[config.mk]
export PLATFORM = ihp-sg13g2
export DESIGN_NAME = riscv_uart_tx_flat
export DESIGN_NICKNAME = d
export VERILOG_FILES = /design/src/rtl/riscv_uart_tx_if.sv /design/src/rtl/riscv_uart_tx.sv /design/src/flat_wrapper.sv
export SDC_FILE = /design/constraint.sdc
export NUM_CORES = 1
export LEC_CHECK = 0
export ABC_AREA = 1
export BUFFER_PORTS_ARGS = -buffer_cell sg13g2_buf_2
export CAP_MARGIN = 20
export CORE_MARGIN = 20
export CORE_UTILIZATION = 60
export DETAILED_ROUTE_END_ITERATION = 10
export PLACE_DENSITY = 0.81
export SETUP_SLACK_MARGIN = 0.15
export SKIP_CTS_REPAIR_TIMING = 1
export SYNTH_ARGS = -nofsm -noshare
export SYNTH_HDL_FRONTEND = slang
export SYNTH_SLANG_ARGS = --single-unit
[constraint.sdc]
create_clock -name clk -period 2.7 [get_ports clk]
set_input_delay 0 -clock clk [delete_from_list [all_inputs] [get_ports clk]]
set_output_delay 0 -clock clk [all_outputs]
set_load 0.1 [all_outputs]
[src/rtl/riscv_uart_tx_if.sv]
// Bus between the io bridge and the UART transmitter: byte write strobe in, FIFO/line status out.
// master = io bridge side, slave = transmitter side.
interface riscv_uart_tx_if #(
    parameter int FIFO_DEPTH = 16
);
    localparam int LVL_W = $clog2(FIFO_DEPTH) + 1;

    logic             wr_en;
    logic [7:0]       wr_data;
    logic             full;
    logic             empty;
    logic             busy;
    logic [LVL_W-1:0] level;
    logic             overflow;
    logic             tx_done;
    logic             tx;

    modport master (
        output wr_en, wr_data,
        input  full, empty, busy, level, overflow, tx_done, tx
    );

    modport slave (
        input  wr_en, wr_data,
        output full, empty, busy, level, overflow, tx_done, tx
    );
endinterface

[src/rtl/riscv_uart_tx.sv]
// Memory-mapped UART transmitter: byte FIFO feeding an 8N1, LSB-first serialiser with a registered tx pin.
// Define UART_TX_PARITY_EN to insert an even-parity bit between the data bits and the stop bit.
module riscv_uart_tx #(
    parameter int CLKS_PER_BIT = 200,
    parameter int FIFO_DEPTH   = 16
) (
    input  logic           clk,
    input  logic           rst_n,
    riscv_uart_tx_if.slave bus
);
    localparam int PTR_W  = $clog2(FIFO_DEPTH);
    localparam int LVL_W  = PTR_W + 1;
    localparam int BAUD_W = (CLKS_PER_BIT > 1) ? $clog2(CLKS_PER_BIT) : 1;
    localparam logic [BAUD_W-1:0] BAUD_LAST = BAUD_W'(CLKS_PER_BIT - 1);
    localparam logic [LVL_W-1:0]  LVL_FULL  = LVL_W'(FIFO_DEPTH);

    typedef enum logic [2:0] {
        IDLE,
        START,
        DATA,
`ifdef UART_TX_PARITY_EN
        PARITY,
`endif
        STOP
    } state_t;

    state_t            state_q, state_d;
    logic [BAUD_W-1:0] baud_q, baud_d;
    logic [2:0]        bit_q, bit_d;
    logic [7:0]        shift_q, shift_d;
    logic              tx_q, tx_d;
    logic              done_q, done_d;
    logic [PTR_W-1:0]  wr_ptr_q, wr_ptr_d;
    logic [PTR_W-1:0]  rd_ptr_q, rd_ptr_d;
    logic [LVL_W-1:0]  count_q, count_d;
    logic              overflow_q, overflow_d;
`ifdef UART_TX_PARITY_EN
    logic              parity_q, parity_d;
`endif

    logic [7:0] mem_q [FIFO_DEPTH];
    logic       full;
    logic       empty;
    logic       pop;
    logic       wr_accept;
    logic       bit_end;
    logic [7:0] head;

    assign full    = (count_q == LVL_FULL);
    assign empty   = (count_q == '0);
    assign head    = mem_q[rd_ptr_q];
    assign bit_end = (baud_q == BAUD_LAST);

    // Frame sequencer. tx_d is what the line shows for the current state, so the pin lags the
    // state register by one cycle; every bit still lasts exactly CLKS_PER_BIT cycles.
    always_comb begin
        state_d = state_q;
        baud_d  = baud_q;
        bit_d   = bit_q;
        shift_d = shift_q;
        tx_d    = 1'b1;
        done_d  = 1'b0;
        pop     = 1'b0;
`ifdef UART_TX_PARITY_EN
        parity_d = parity_q;
`endif
        case (state_q)
            IDLE: begin
                tx_d = 1'b1;
                if (!empty) begin
                    pop     = 1'b1;
                    shift_d = head;
`ifdef UART_TX_PARITY_EN
                    parity_d = ^head;
`endif
                    baud_d  = '0;
                    state_d = START;
                end
            end
            START: begin
                tx_d = 1'b0;
                if (bit_end) begin
                    baud_d  = '0;
                    bit_d   = 3'd0;
                    state_d = DATA;
                end else begin
                    baud_d = baud_q + BAUD_W'(1);
                end
            end
            DATA: begin
                tx_d = shift_q[0];
                if (bit_end) begin
                    baud_d  = '0;
                    shift_d = {1'b0, shift_q[7:1]};
                    if (bit_q == 3'd7) begin
`ifdef UART_TX_PARITY_EN
                        state_d = PARITY;
`else
                        state_d = STOP;
`endif
                    end else begin
                        bit_d = bit_q + 3'd1;
                    end
                end else begin
                    baud_d = baud_q + BAUD_W'(1);
                end
            end
`ifdef UART_TX_PARITY_EN
            PARITY: begin
                tx_d = parity_q;
                if (bit_end) begin
                    baud_d  = '0;
                    state_d = STOP;
                end else begin
                    baud_d = baud_q + BAUD_W'(1);
                end
            end
`endif
            STOP: begin
                tx_d = 1'b1;
                if (bit_end) begin
                    done_d = 1'b1;
                    baud_d = '0;
                    // Chain straight into the next start bit when another byte is waiting.
                    if (!empty) begin
                        pop     = 1'b1;
                        shift_d = head;
`ifdef UART_TX_PARITY_EN
                        parity_d = ^head;
`endif
                        state_d = START;
                    end else begin
                        state_d = IDLE;
                    end
                end else begin
                    baud_d = baud_q + BAUD_W'(1);
                end
            end
            default: begin
                state_d = IDLE;
                baud_d  = '0;
            end
        endcase
    end

    // FIFO bookkeeping. A write while full is dropped even if a pop frees a slot this cycle.
    always_comb begin
        wr_accept  = bus.wr_en && !full;
        overflow_d = overflow_q | (bus.wr_en & full);
        wr_ptr_d   = wr_accept ? wr_ptr_q + PTR_W'(1) : wr_ptr_q;
        rd_ptr_d   = pop ? rd_ptr_q + PTR_W'(1) : rd_ptr_q;
        case ({wr_accept, pop})
            2'b10:   count_d = count_q + LVL_W'(1);
            2'b01:   count_d = count_q - LVL_W'(1);
            default: count_d = count_q;
        endcase
    end

    always_ff @(posedge clk or negedge rst_n) begin
        if (!rst_n) begin
            state_q    <= IDLE;
            baud_q     <= '0;
            bit_q      <= 3'd0;
            tx_q       <= 1'b1;
            done_q     <= 1'b0;
            wr_ptr_q   <= '0;
            rd_ptr_q   <= '0;
            count_q    <= '0;
            overflow_q <= 1'b0;
        end else begin
            state_q    <= state_d;
            baud_q     <= baud_d;
            bit_q      <= bit_d;
            tx_q       <= tx_d;
            done_q     <= done_d;
            wr_ptr_q   <= wr_ptr_d;
            rd_ptr_q   <= rd_ptr_d;
            count_q    <= count_d;
            overflow_q <= overflow_d;
        end
    end

    // Payload storage carries no reset; it is only read after being written.
    always_ff @(posedge clk) begin
        if (wr_accept) begin
            mem_q[wr_ptr_q] <= bus.wr_data;
        end
        shift_q <= shift_d;
`ifdef UART_TX_PARITY_EN
        parity_q <= parity_d;
`endif
    end

    assign bus.tx       = tx_q;
    assign bus.tx_done  = done_q;
    assign bus.busy     = (state_q != IDLE);
    assign bus.full     = full;
    assign bus.empty    = empty;
    assign bus.level    = count_q;
    assign bus.overflow = overflow_q;
endmodule

[src/flat_wrapper.sv]
// flat-port wrapper written by rule: the top's interface ports become plain ports
module riscv_uart_tx_flat 
#(
    parameter int CLKS_PER_BIT = 200,
    parameter int FIFO_DEPTH   = 16
)
  (clk, rst_n, bus_wr_en, bus_wr_data, bus_full, bus_empty, bus_busy, bus_level, bus_overflow, bus_tx_done, bus_tx);
  riscv_uart_tx_if #(.FIFO_DEPTH(FIFO_DEPTH)) bus_i ();
  input  logic clk;
  input  logic rst_n;
  input wire logic [$bits(bus_i.wr_en)-1:0] bus_wr_en;
  input wire logic [$bits(bus_i.wr_data)-1:0] bus_wr_data;
  output wire logic [$bits(bus_i.full)-1:0] bus_full;
  output wire logic [$bits(bus_i.empty)-1:0] bus_empty;
  output wire logic [$bits(bus_i.busy)-1:0] bus_busy;
  output wire logic [$bits(bus_i.level)-1:0] bus_level;
  output wire logic [$bits(bus_i.overflow)-1:0] bus_overflow;
  output wire logic [$bits(bus_i.tx_done)-1:0] bus_tx_done;
  output wire logic [$bits(bus_i.tx)-1:0] bus_tx;
  assign bus_i.wr_en = bus_wr_en;
  assign bus_i.wr_data = bus_wr_data;
  assign bus_full = bus_i.full;
  assign bus_empty = bus_i.empty;
  assign bus_busy = bus_i.busy;
  assign bus_level = bus_i.level;
  assign bus_overflow = bus_i.overflow;
  assign bus_tx_done = bus_i.tx_done;
  assign bus_tx = bus_i.tx;
  riscv_uart_tx #(.CLKS_PER_BIT(CLKS_PER_BIT), .FIFO_DEPTH(FIFO_DEPTH)) u_core (.clk(clk), .rst_n(rst_n), .bus(bus_i));
endmodule
* Yosys cells after proc, flatten, opt, wreduce, memory -nomap -nowiden
Memories as Yosys holds them, arrays and structs flattened. Cells that the tools add are included.
Word-level totals: output and inout bits 11, bits in writable memories 128, memories kept 1, input port bits 11, logic and storage cells 72, flip-flop bits (word level) 38
Memories:
- u_core.mem_q | words 16, width 8, rd ports 1, clocked after Yosys merged registers in 0, write ports 1, line riscv_uart_tx.sv:41 | logic [7:0] mem_q [FIFO_DEPTH];
Operators by class: bitwise operators 2, equality and inequality tests 14, reduce and logical (&&, ||, !) cells 12, multiplexer cells 27, add/sub/neg operators 6
Operator list (number):
- two-way mux 8 bit | 5
- two-way mux 3 bit | 8
- case mux 8 bit (3 select lines) | 1
- case mux 8 bit (2 select lines) | 1
- case mux 3 bit (4 select lines) | 1
- case mux 5 bit (2 select lines) | 1
- adder 4 x 1 -> 4 bit (second input constant) | 2
- adder 8 x 1 -> 8 bit (second input constant) | 1
- == test 8 bit (second input constant) | 1
- inequality test 2 x 1 -> 1 bit (second input constant) | 4
- two-way mux 1 bit | 7
- == test 3 x 2 -> 1 bit (second input constant) | 2
- case mux 3 bit (2 select lines) | 1
- nonzero test 3 bit | 2
- adder 5 x 1 -> 5 bit (second input constant) | 1
- == test 5 bit (second input constant) | 1
- zero test 5 bit | 1
- AND reduction 5 bit | 1
- subtractor 5 x 1 -> 5 bit (second input constant) | 1
- inequality test 2 bit (second input constant) | 2
- case mux 1 bit (2 select lines) | 2
- AND reduction 4 bit | 1
- nonzero test 2 bit | 2
- adder 3 x 1 -> 3 bit (second input constant) | 1
- other kinds (11) | 11

* Longest topological paths before layout
Gate-level depths: netlist of the first run.
depth after elaboration 6, depth in mapped cells 14, depth with buffers taken out 13

* Worst setup path after synthesis of the first run
OpenSTA, ideal clock, no wires.
path type register -> register, start point register u_core.count_q[0], in the netlist u_core.bus.level[0], end point register u_core.count_q[4], in the netlist u_core.bus.level[4], setup slack 0.873 ns, cell stages (with the launch flop) 13, arrival 1.709 ns, clock period less this slack 1.827 ns, required time 2.582 ns, path buffers 1, library setup time 0.118 ns, cells stage by stage dfrbpq_1 nor2_2 nand2_2 nor2_2 nor2_2 nand3_1 buf_4 xnor2_1 nor2b_2 nand2_1 nand3_1 nand2_2 nand2_2
On the way: longest elaborated chain between the ends 6, elaborated cells between the ends (all ways) 13, classes of those cells add/sub: 2; eq/ne: 3; mux: 4; reduce/logical: 4
Ends and longest elaborated chain:
- from (decl) | line riscv_uart_tx.sv:35 | logic [LVL_W-1:0] count_q, count_d;
- from (signal assigned) | line riscv_uart_tx.sv:178 | count_q <= count_d;
- zero test 5 bit * | line riscv_uart_tx.sv:50 | assign empty = (count_q == '0);
- via bus_empty | line flat_wrapper.sv:14 | output wire logic [$bits(bus_i.empty)-1:0] bus_empty;
- two-way mux 1 bit * | line riscv_uart_tx.sv:70, riscv_uart_tx.sv:125
- two-way mux 1 bit | line riscv_uart_tx.sv:121 | if (bit_end) begin
- case mux 1 bit (2 select lines) * | line riscv_uart_tx.sv:67 | case (state_q)
- == test 2 x 1 -> 1 bit or == test 2 bit (tied branches) | line riscv_uart_tx.sv:152 | case ({wr_accept, pop})
- case mux 5 bit (2 select lines) or nonzero test 2 bit (tied branches)
Mark *: on every way through the listed nets, which the timed path passes. The rest lies on a longest branch. A chain may end at the register's enable or synchronous reset.

* Final worst setup path of the first run
start point register u_core.rd_ptr_q[0], end point register u_core.shift_q[6]
On the way: longest elaborated chain between the ends 4
Ends and longest elaborated chain:
- from (decl) | line riscv_uart_tx.sv:34 | logic [PTR_W-1:0] rd_ptr_q, rd_ptr_d;
- from (signal assigned) | line riscv_uart_tx.sv:177 | rd_ptr_q <= rd_ptr_d;
- memory read (16 x 8 bit) *
- two-way mux 8 bit * | line riscv_uart_tx.sv:70, riscv_uart_tx.sv:125
- two-way mux 8 bit | line riscv_uart_tx.sv:121
- case mux 8 bit (3 select lines) * | line riscv_uart_tx.sv:67
- to (signal assigned) | line riscv_uart_tx.sv:188 | shift_q <= shift_d;
- to (decl) | line riscv_uart_tx.sv:30 | logic [7:0] shift_q, shift_d;
Mark *: on every way between the ends. The rest lies on a longest branch, timed or not. The select of a mux whose other input is x is not followed.

==> results.md, run 1 <==
* Ant diodes at 0
* Final hold violation count at 0
* Routed WL per cell at 24.7 um
* H-tree depth at 5
* Combinational share of power at 16.4%
* CTS tree: done
* Fin cells at 1130
* Synth cell types at 27
* Core ar. at 23200 um^2
* Reg clk slew, reported paths at 0.03 ns
* Worst-path maximum fanout at 8
* Total track usage at 10.1%
* Routability Congestion at 0.533
* Initial antenna violation count at 0
* Total wire length at 27900 um
* Die Span X at 194 um
* Max incr delay on CP at 0.26 ns
* Max_slew headroom at 83.4%
* Sequential cell area fraction in the yosys report at 56.7%
* Grt ovf at 0
* Period utilization at 61.6%
* Worst path arrival time at 1.92 ns
* First-pass GRT wire length at 43100 um
* Dominant synthesized flop cell: dfrbpq_1
* Largest net degree at the start of global routing at 17
* Min-delay worst type: in2reg
* Setup crit start kind: flip-flop
* Die span in y at 194 um
* Post-DP Area at 15600 um^2
* ANT nets after route at 0
* Syn Area/Cell at 16.2 um^2
* Vias in the first global route at 6512
* Final #Nets at 1138
* Setup-failing EPs final at 0
* Layout cell share with drive strength beyond 1 at 9.91%
* Iter 0 DRT Violations at 392
* Top cells by count, synth: dfrbpq_1, nand2_1, o21ai_1, inv_1, nand3_1
* Top post-synthesis cells by area: dfrbpq_1, o21ai_1, nand2_1
* CP max stage cell: dfrbpq_1
* Dpl cells at 1068
* Syn. warnings at 1
* Longest Clk Path Bufs at 3
* Largest area contributor in the netlist: dfrbpq_1
* Worst Skew at 0.0101 ns
* Worst path bufs/invs at 4
* LEAKAGE at 493 nW
* CTS Root Buffer Type: buf_8
* TritonRoute pass-1 iters at 6
* Count leader, synth: dfrbpq_1
* Design area at 17200 um^2
* Synthesized area at 14300 um^2
* Least-Margin Pin Slew at 0.416 ns
* Worst-Skew Late Latency at 0.38 ns
* Max-fanout violation count at 1
* CP cell instances: buf_1 > nand2_1 > inv_1 > buf_1 > buf_1 > a22oi_1 > a21oi_1 > a21oi_1 > nand2_1 > a22oi_1 > o21ai_1
* Cts bufs inserted at 49
* Minimum clock period at 1.66 ns
* Well Taps at 0
* Row count at 40
* FF+latch count, synth at 165
* Yosys top cell area share at 56.7%
* Max-Cap Viols at 0
* Int Pwr at 6.90 mW
* Vias after detailed routing at 6762
* Failing checks: max-fanout violations
* Fmax at 601 MHz
* Most used cell, CP: buf_1
* Total die area at 37700 um^2
* Pwr Density at 522 nW/um^2
* Switching share of total power at 23.2%
* DP HPWL at 20600 um
* RSZ-0062 raised after global routing: no
* Required @ worst endpoint at 2.95 ns
* Status: finished with violations
* CP top delay family: buffers and inverters
* Initial core utilization at 61.4%
* Area Overhead vs Synth at 20.8%
* Crit path capture type: flip-flop
* DR vias/cell at 5.98
* PortBufs at 21
* Drt drc at 0
* Clock power frac at 28.5%
* Cell count after synthesis at 882
* Clk sinks at 165
* P_sw at 2.09 mW
* I/O pin cnt at 22
* Worst Hold Slack at 0.0614 ns
* Final TNS setup at 0 ns
* VDD IR max at 7.14 mV
* Crit Path Class: reg2reg
* Slew Viols, Final at 0
* Seq pwr share at 55.1%
## cells in the final DEF (no fill, tap or decap)
cell | netlist | routed
nand2_2 | 25 | 25
inv_2 | 2 | 2
or3_1 | 6 | 6
nand3b_1 | 1 | 1
a21o_1 | 4 | 4
dlygate4sd3_1 | 0 | 8
a221oi_1 | 2 | 2
xor2_1 | 1 | 1
buf_16 | 0 | 16
nand2_1 | 158 | 158
nor3_1 | 9 | 9
nand2b_1 | 52 | 52
inv_1 | 59 | 64
nand3_1 | 57 | 57
nor2b_2 | 3 | 3
nor2_2 | 7 | 7
nor2_1 | 32 | 32
dfrbpq_1 | 165 | 165
xnor2_1 | 7 | 7
buf_8 | 0 | 33
buf_2 | 30 | 21
nor3_2 | 4 | 4
a21oi_1 | 55 | 55
a22oi_1 | 27 | 27
o21ai_1 | 148 | 148
tiehi | 1 | 136
buf_1 | 18 | 82
nor2b_1 | 4 | 4
a21oi_2 | 1 | 1
## flip-flops by register name, indices dropped and copies added (netlist names)
register             count
u_core.bus.tx_done       1
u_core.bit_q             3
u_core.state_q           2
u_core.rd_ptr_q          4
u_core.wr_ptr_q          4
u_core.bus.overflow      1
u_core.shift_q           8
u_core.mem_q           128
u_core.baud_q            8
u_core.bus.level         5
u_core.bus.tx            1
## final timing paths
path                                           startpoint                             end  slack [ns]  cells after the start
max in group asynchronous                           rst_n  u_core.wr_ptr_q[3]$_DFFE_PN0P_        1.88                      4
min in group asynchronous                           rst_n    u_core.baud_q[3]$_DFFE_PN0P_        0.24                      2
min                                        bus_wr_data[6]   u_core.mem_q[10][6]$_DFFE_PP_        0.06                      4
max                        u_core.rd_ptr_q[0]$_DFFE_PN0P_     u_core.shift_q[6]$_DFFE_PP_        1.04                     11
min reg2reg                   u_core.bit_q[1]$_DFFE_PN0P_     u_core.bit_q[1]$_DFFE_PN0P_        0.28                      2
max reg2reg                u_core.rd_ptr_q[0]$_DFFE_PN0P_     u_core.shift_q[6]$_DFFE_PP_        1.04                     11
## power groups by stage
stage	combinational [mW]	sequential [mW]	clock (mW)
global placement	1.38	4.96	0
CTS	1.45	4.95	2.57
global route	1.63	5.01	2.69
finish	1.47	4.95	2.56
floorplan	0.987	4.96	0
detailed placement	1.43	4.97	0
## logic make-up after synthesis
| kind of cell | count (synthesis) | synth area share [%] |
|---|---|---|
| simple gates | 358 | 21.2 |
| flops | 165 | 56.7 |
| other cells | 1 | 0.0509 |
| compound gates | 237 | 15.6 |
| buf+inv | 113 | 5.59 |
| xor+xnor | 8 | 0.814 |
## through the flow
stage	setup WS (ns)	utilization [%]	power (mW)
CTS	1.08	73.6	8.97
global placement	1.14	67.0	6.34
global route	0.914	74.2	9.33
detailed placement	1.10	67.0	6.40
floorplan	0.873	-	5.94
finish	1.04	74.2	8.99
## layer usage
metal	global-route usage, %	routed length [um]	part of all wire, %
Metal5	0	27	0.097
Metal2	25.3	14300	51
Metal3	15.7	11800	42
Metal4	0.575	1810	6.5
## tightest hold or removal path, cell delays in order
cell	delay [ns]
buf_2	0.06
inv_1	0.04
buf_1	0.20
o21ai_1	0.10
## cell type report
type | instances | area, um^2
clock buffers | 49 | 1500
clock inverters | 5 | 27.2
fillers | 1014 | 6000
inverters | 61 | 336
multi-input cells | 603 | 5370
flip-flops and latches | 165 | 8080
tie cells | 136 | 987
repair buffers | 111 | 916
Note: power is estimated with default switching activity, not from simulation.
==> inputs of run 2 (changes only) <==
clock period = 1.6 ns   (was 2.7 ns; I/O delays follow)
==> run 2 against run 1 <==
Effect of this change:
- the flow still finishes with violations (max-fanout violations)
- die area unchanged
- cell count up 2.5%
- global-route usage is 0.095 points lower
- count of clock-buffer cells in the layout rose by 1
- sequential cell count unchanged
- total power rose by 68%
- routed wire length hardly changed
- register-to-register slack lost 0.86 ns
- via count up 0.71%
- first-iteration DRC count is 6.9% lower
- worst hold slack worse by 0.013 ns
- largest power group unchanged
==> results.md, run 2 (same netlist as run 1, synthesis figures left out) <==
* Least-Margin Pin Slew at 0.354 ns
* Grt ovf at 0
* Max-fanout violation count at 1
* Area Overhead vs Synth at 22.9%
* Period utilization at 88.8%
* Design area at 17500 um^2
* Reg2reg start: u_core.bus.level[0]$_DFFE_PN0P_
* Commonest non-fill, non-tap cell in the layout: dfrbpq_1
* VDD IR max at 13.6 mV
* Int Pwr at 11.7 mW
* Setup crit start: u_core.bus.level[0]$_DFFE_PN0P_
* Pwr Density at 864 nW/um^2
* Crit Path Class: reg2reg
* Initial antenna violation count at 0
* Seq pwr share at 54.8%
* R2R cell count at 11
* Longest Clk Path Bufs at 3
* Total wire length at 27900 um
* Routability Congestion at 0.456
* Die span in y at 194 um
* DR vias/cell at 5.88
* Crit path capture: u_core.bus.level[4]$_DFFE_PN0P_
* Iter 0 DRT Violations at 365
* Final worst slack at 0.179 ns
* Failing checks: max-fanout violations
* Ant diodes at 0
* Setup-failing EPs final at 0
* Minimum clock period at 1.42 ns
* Setup crit start kind: flip-flop
* Layout cell share with drive strength beyond 1 at 12.3%
* First-pass GRT wire length at 42800 um
* Combinational share of power at 16.6%
* Initial core utilization at 61.4%
* Well Taps at 0
* CTS Root Buffer Type: buf_8
* Fmax at 704 MHz
* Worst-path maximum fanout at 8
* Pre-CTS setup slack at 0.108 ns
* RSZ-0062 raised after global routing: yes
* Drt drc at 0
* Dpl cells at 1077
* Total track usage at 10.0%
* Status: finished with violations
* Largest net degree at the start of global routing at 17
* I/O pin cnt at 22
* PortBufs at 21
* Biggest regs: u_core.mem_q: 128 flops, u_core.baud_q: 8 flops, u_core.shift_q: 8 flops
* Vias after detailed routing at 6810
* Crit path capture type: flip-flop
* Flip-flop count of the largest register after layout at 128
* Cts bufs inserted at 49
* Core ar. at 23200 um^2
* P_sw at 3.45 mW
* Worst-Skew Late Latency at 0.37 ns
* Max-Cap Viols at 0
* Reg clk slew, reported paths at 0.03 ns
* Clk sinks at 165
* TritonRoute pass-1 iters at 4
* Reg-to-reg slack, setup at 0.18 ns
* Routed WL per cell at 24.1 um
* Worst path arrival time at 1.67 ns
* LEAKAGE at 480 nW
* Post-DP Area at 15700 um^2
* Worst Skew at 0.00726 ns
* Core Util, Final at 75.5%
* Reg with most FFs: u_core.mem_q
* Final hold violation count at 0
* Total die area at 37700 um^2
* Clock power frac at 28.6%
* Crit Reg-Reg Endpoint: u_core.bus.level[4]$_DFFE_PN0P_
* Min-delay worst type: in2reg
* Switching share of total power at 22.8%
* Die Span X at 194 um
* Vias in the first global route at 6618
* Most frequent cells in the layout: dfrbpq_1, nand2_1, o21ai_1, tiehi, buf_1
* Slew Viols, Final at 0
* Final #Nets at 1165
* Required @ worst endpoint at 1.85 ns
* Max_slew headroom at 85.9%
* H-tree depth at 5
* Fin cells at 1158
* CTS tree: done
* ANT nets after route at 0
* DP HPWL at 20000 um
* Row count at 40
run 2: cell types whose count changed in the layout (fill, tap and decap cells not counted), sizes merged:
cell,delta
buf,+28
run 2: how the worst min path moves through the flow:
stage	cells after the start	startpoint	to
5_1_grt	4	bus_wr_data[6]	u_core.mem_q[1][6]$_DFFE_PP_
2_1_floorplan	0	rst_n	u_core.baud_q[0]$_DFFE_PN0P_
6_report	4	bus_wr_data[6]	u_core.mem_q[3][6]$_DFFE_PP_
3_3_place_gp	3	bus_wr_data[7]	u_core.mem_q[4][7]$_DFFE_PP_
3_5_place_dp	3	bus_wr_data[1]	u_core.mem_q[13][1]$_DFFE_PP_
4_1_cts	3	bus_wr_data[7]	u_core.mem_q[5][7]$_DFFE_PP_
run 2: metal layers:
metal	up-vias	GRT usage (%)	wire length, um
Metal5	-	0	4
Metal4	2	0.0838	1490
Metal3	204	15.5	11700
Metal2	3128	25.6	14800
Metal1	3476	-	-
run 2: worst max-delay path: stages (launching register included):
cell	delay, ns
dfrbpq_2	0.21
nor2_2	0.09
nand3_1	0.13
nand2_2	0.13
nand3_1	0.13
buf_4	0.12
xnor2_1	0.10
nor2b_2	0.16
nor2b_1	0.06
nor2b_2	0.04
nand3_1	0.08
nand2_2	0.04
run 2: cell type report:
cell class	instances	area, um^2
Clock buffer	50	1510
Sequential cell	165	8100
Tie cell	136	987
Fill cell	976	5700
Multi-Input combinational cell	603	5390
Timing Repair Buffer	138	1180
Inverter	61	336
Clock inverter	5	27.2
run 2: stage by stage:
step                power [mW]  TNS, ns  hold slack (ns)
finish                    15.1        0           0.0487
global route              15.7        0           0.0519
CTS                       15.1        0           -0.177
detailed placement        10.7        0            0.212
global placement          10.6        0            0.212
floorplan                 10.0  -0.0825           0.0970
run 2: power groups by stage:
stage / combinational, mW / sequential (mW) / clock (mW)
3_3_place_gp: 2.31 / 8.29 / 0
4_1_cts: 2.43 / 8.29 / 4.35
5_1_grt: 2.78 / 8.41 / 4.53
6_report: 2.51 / 8.30 / 4.33
2_1_floorplan: 1.66 / 8.38 / 0
3_5_place_dp: 2.39 / 8.32 / 0
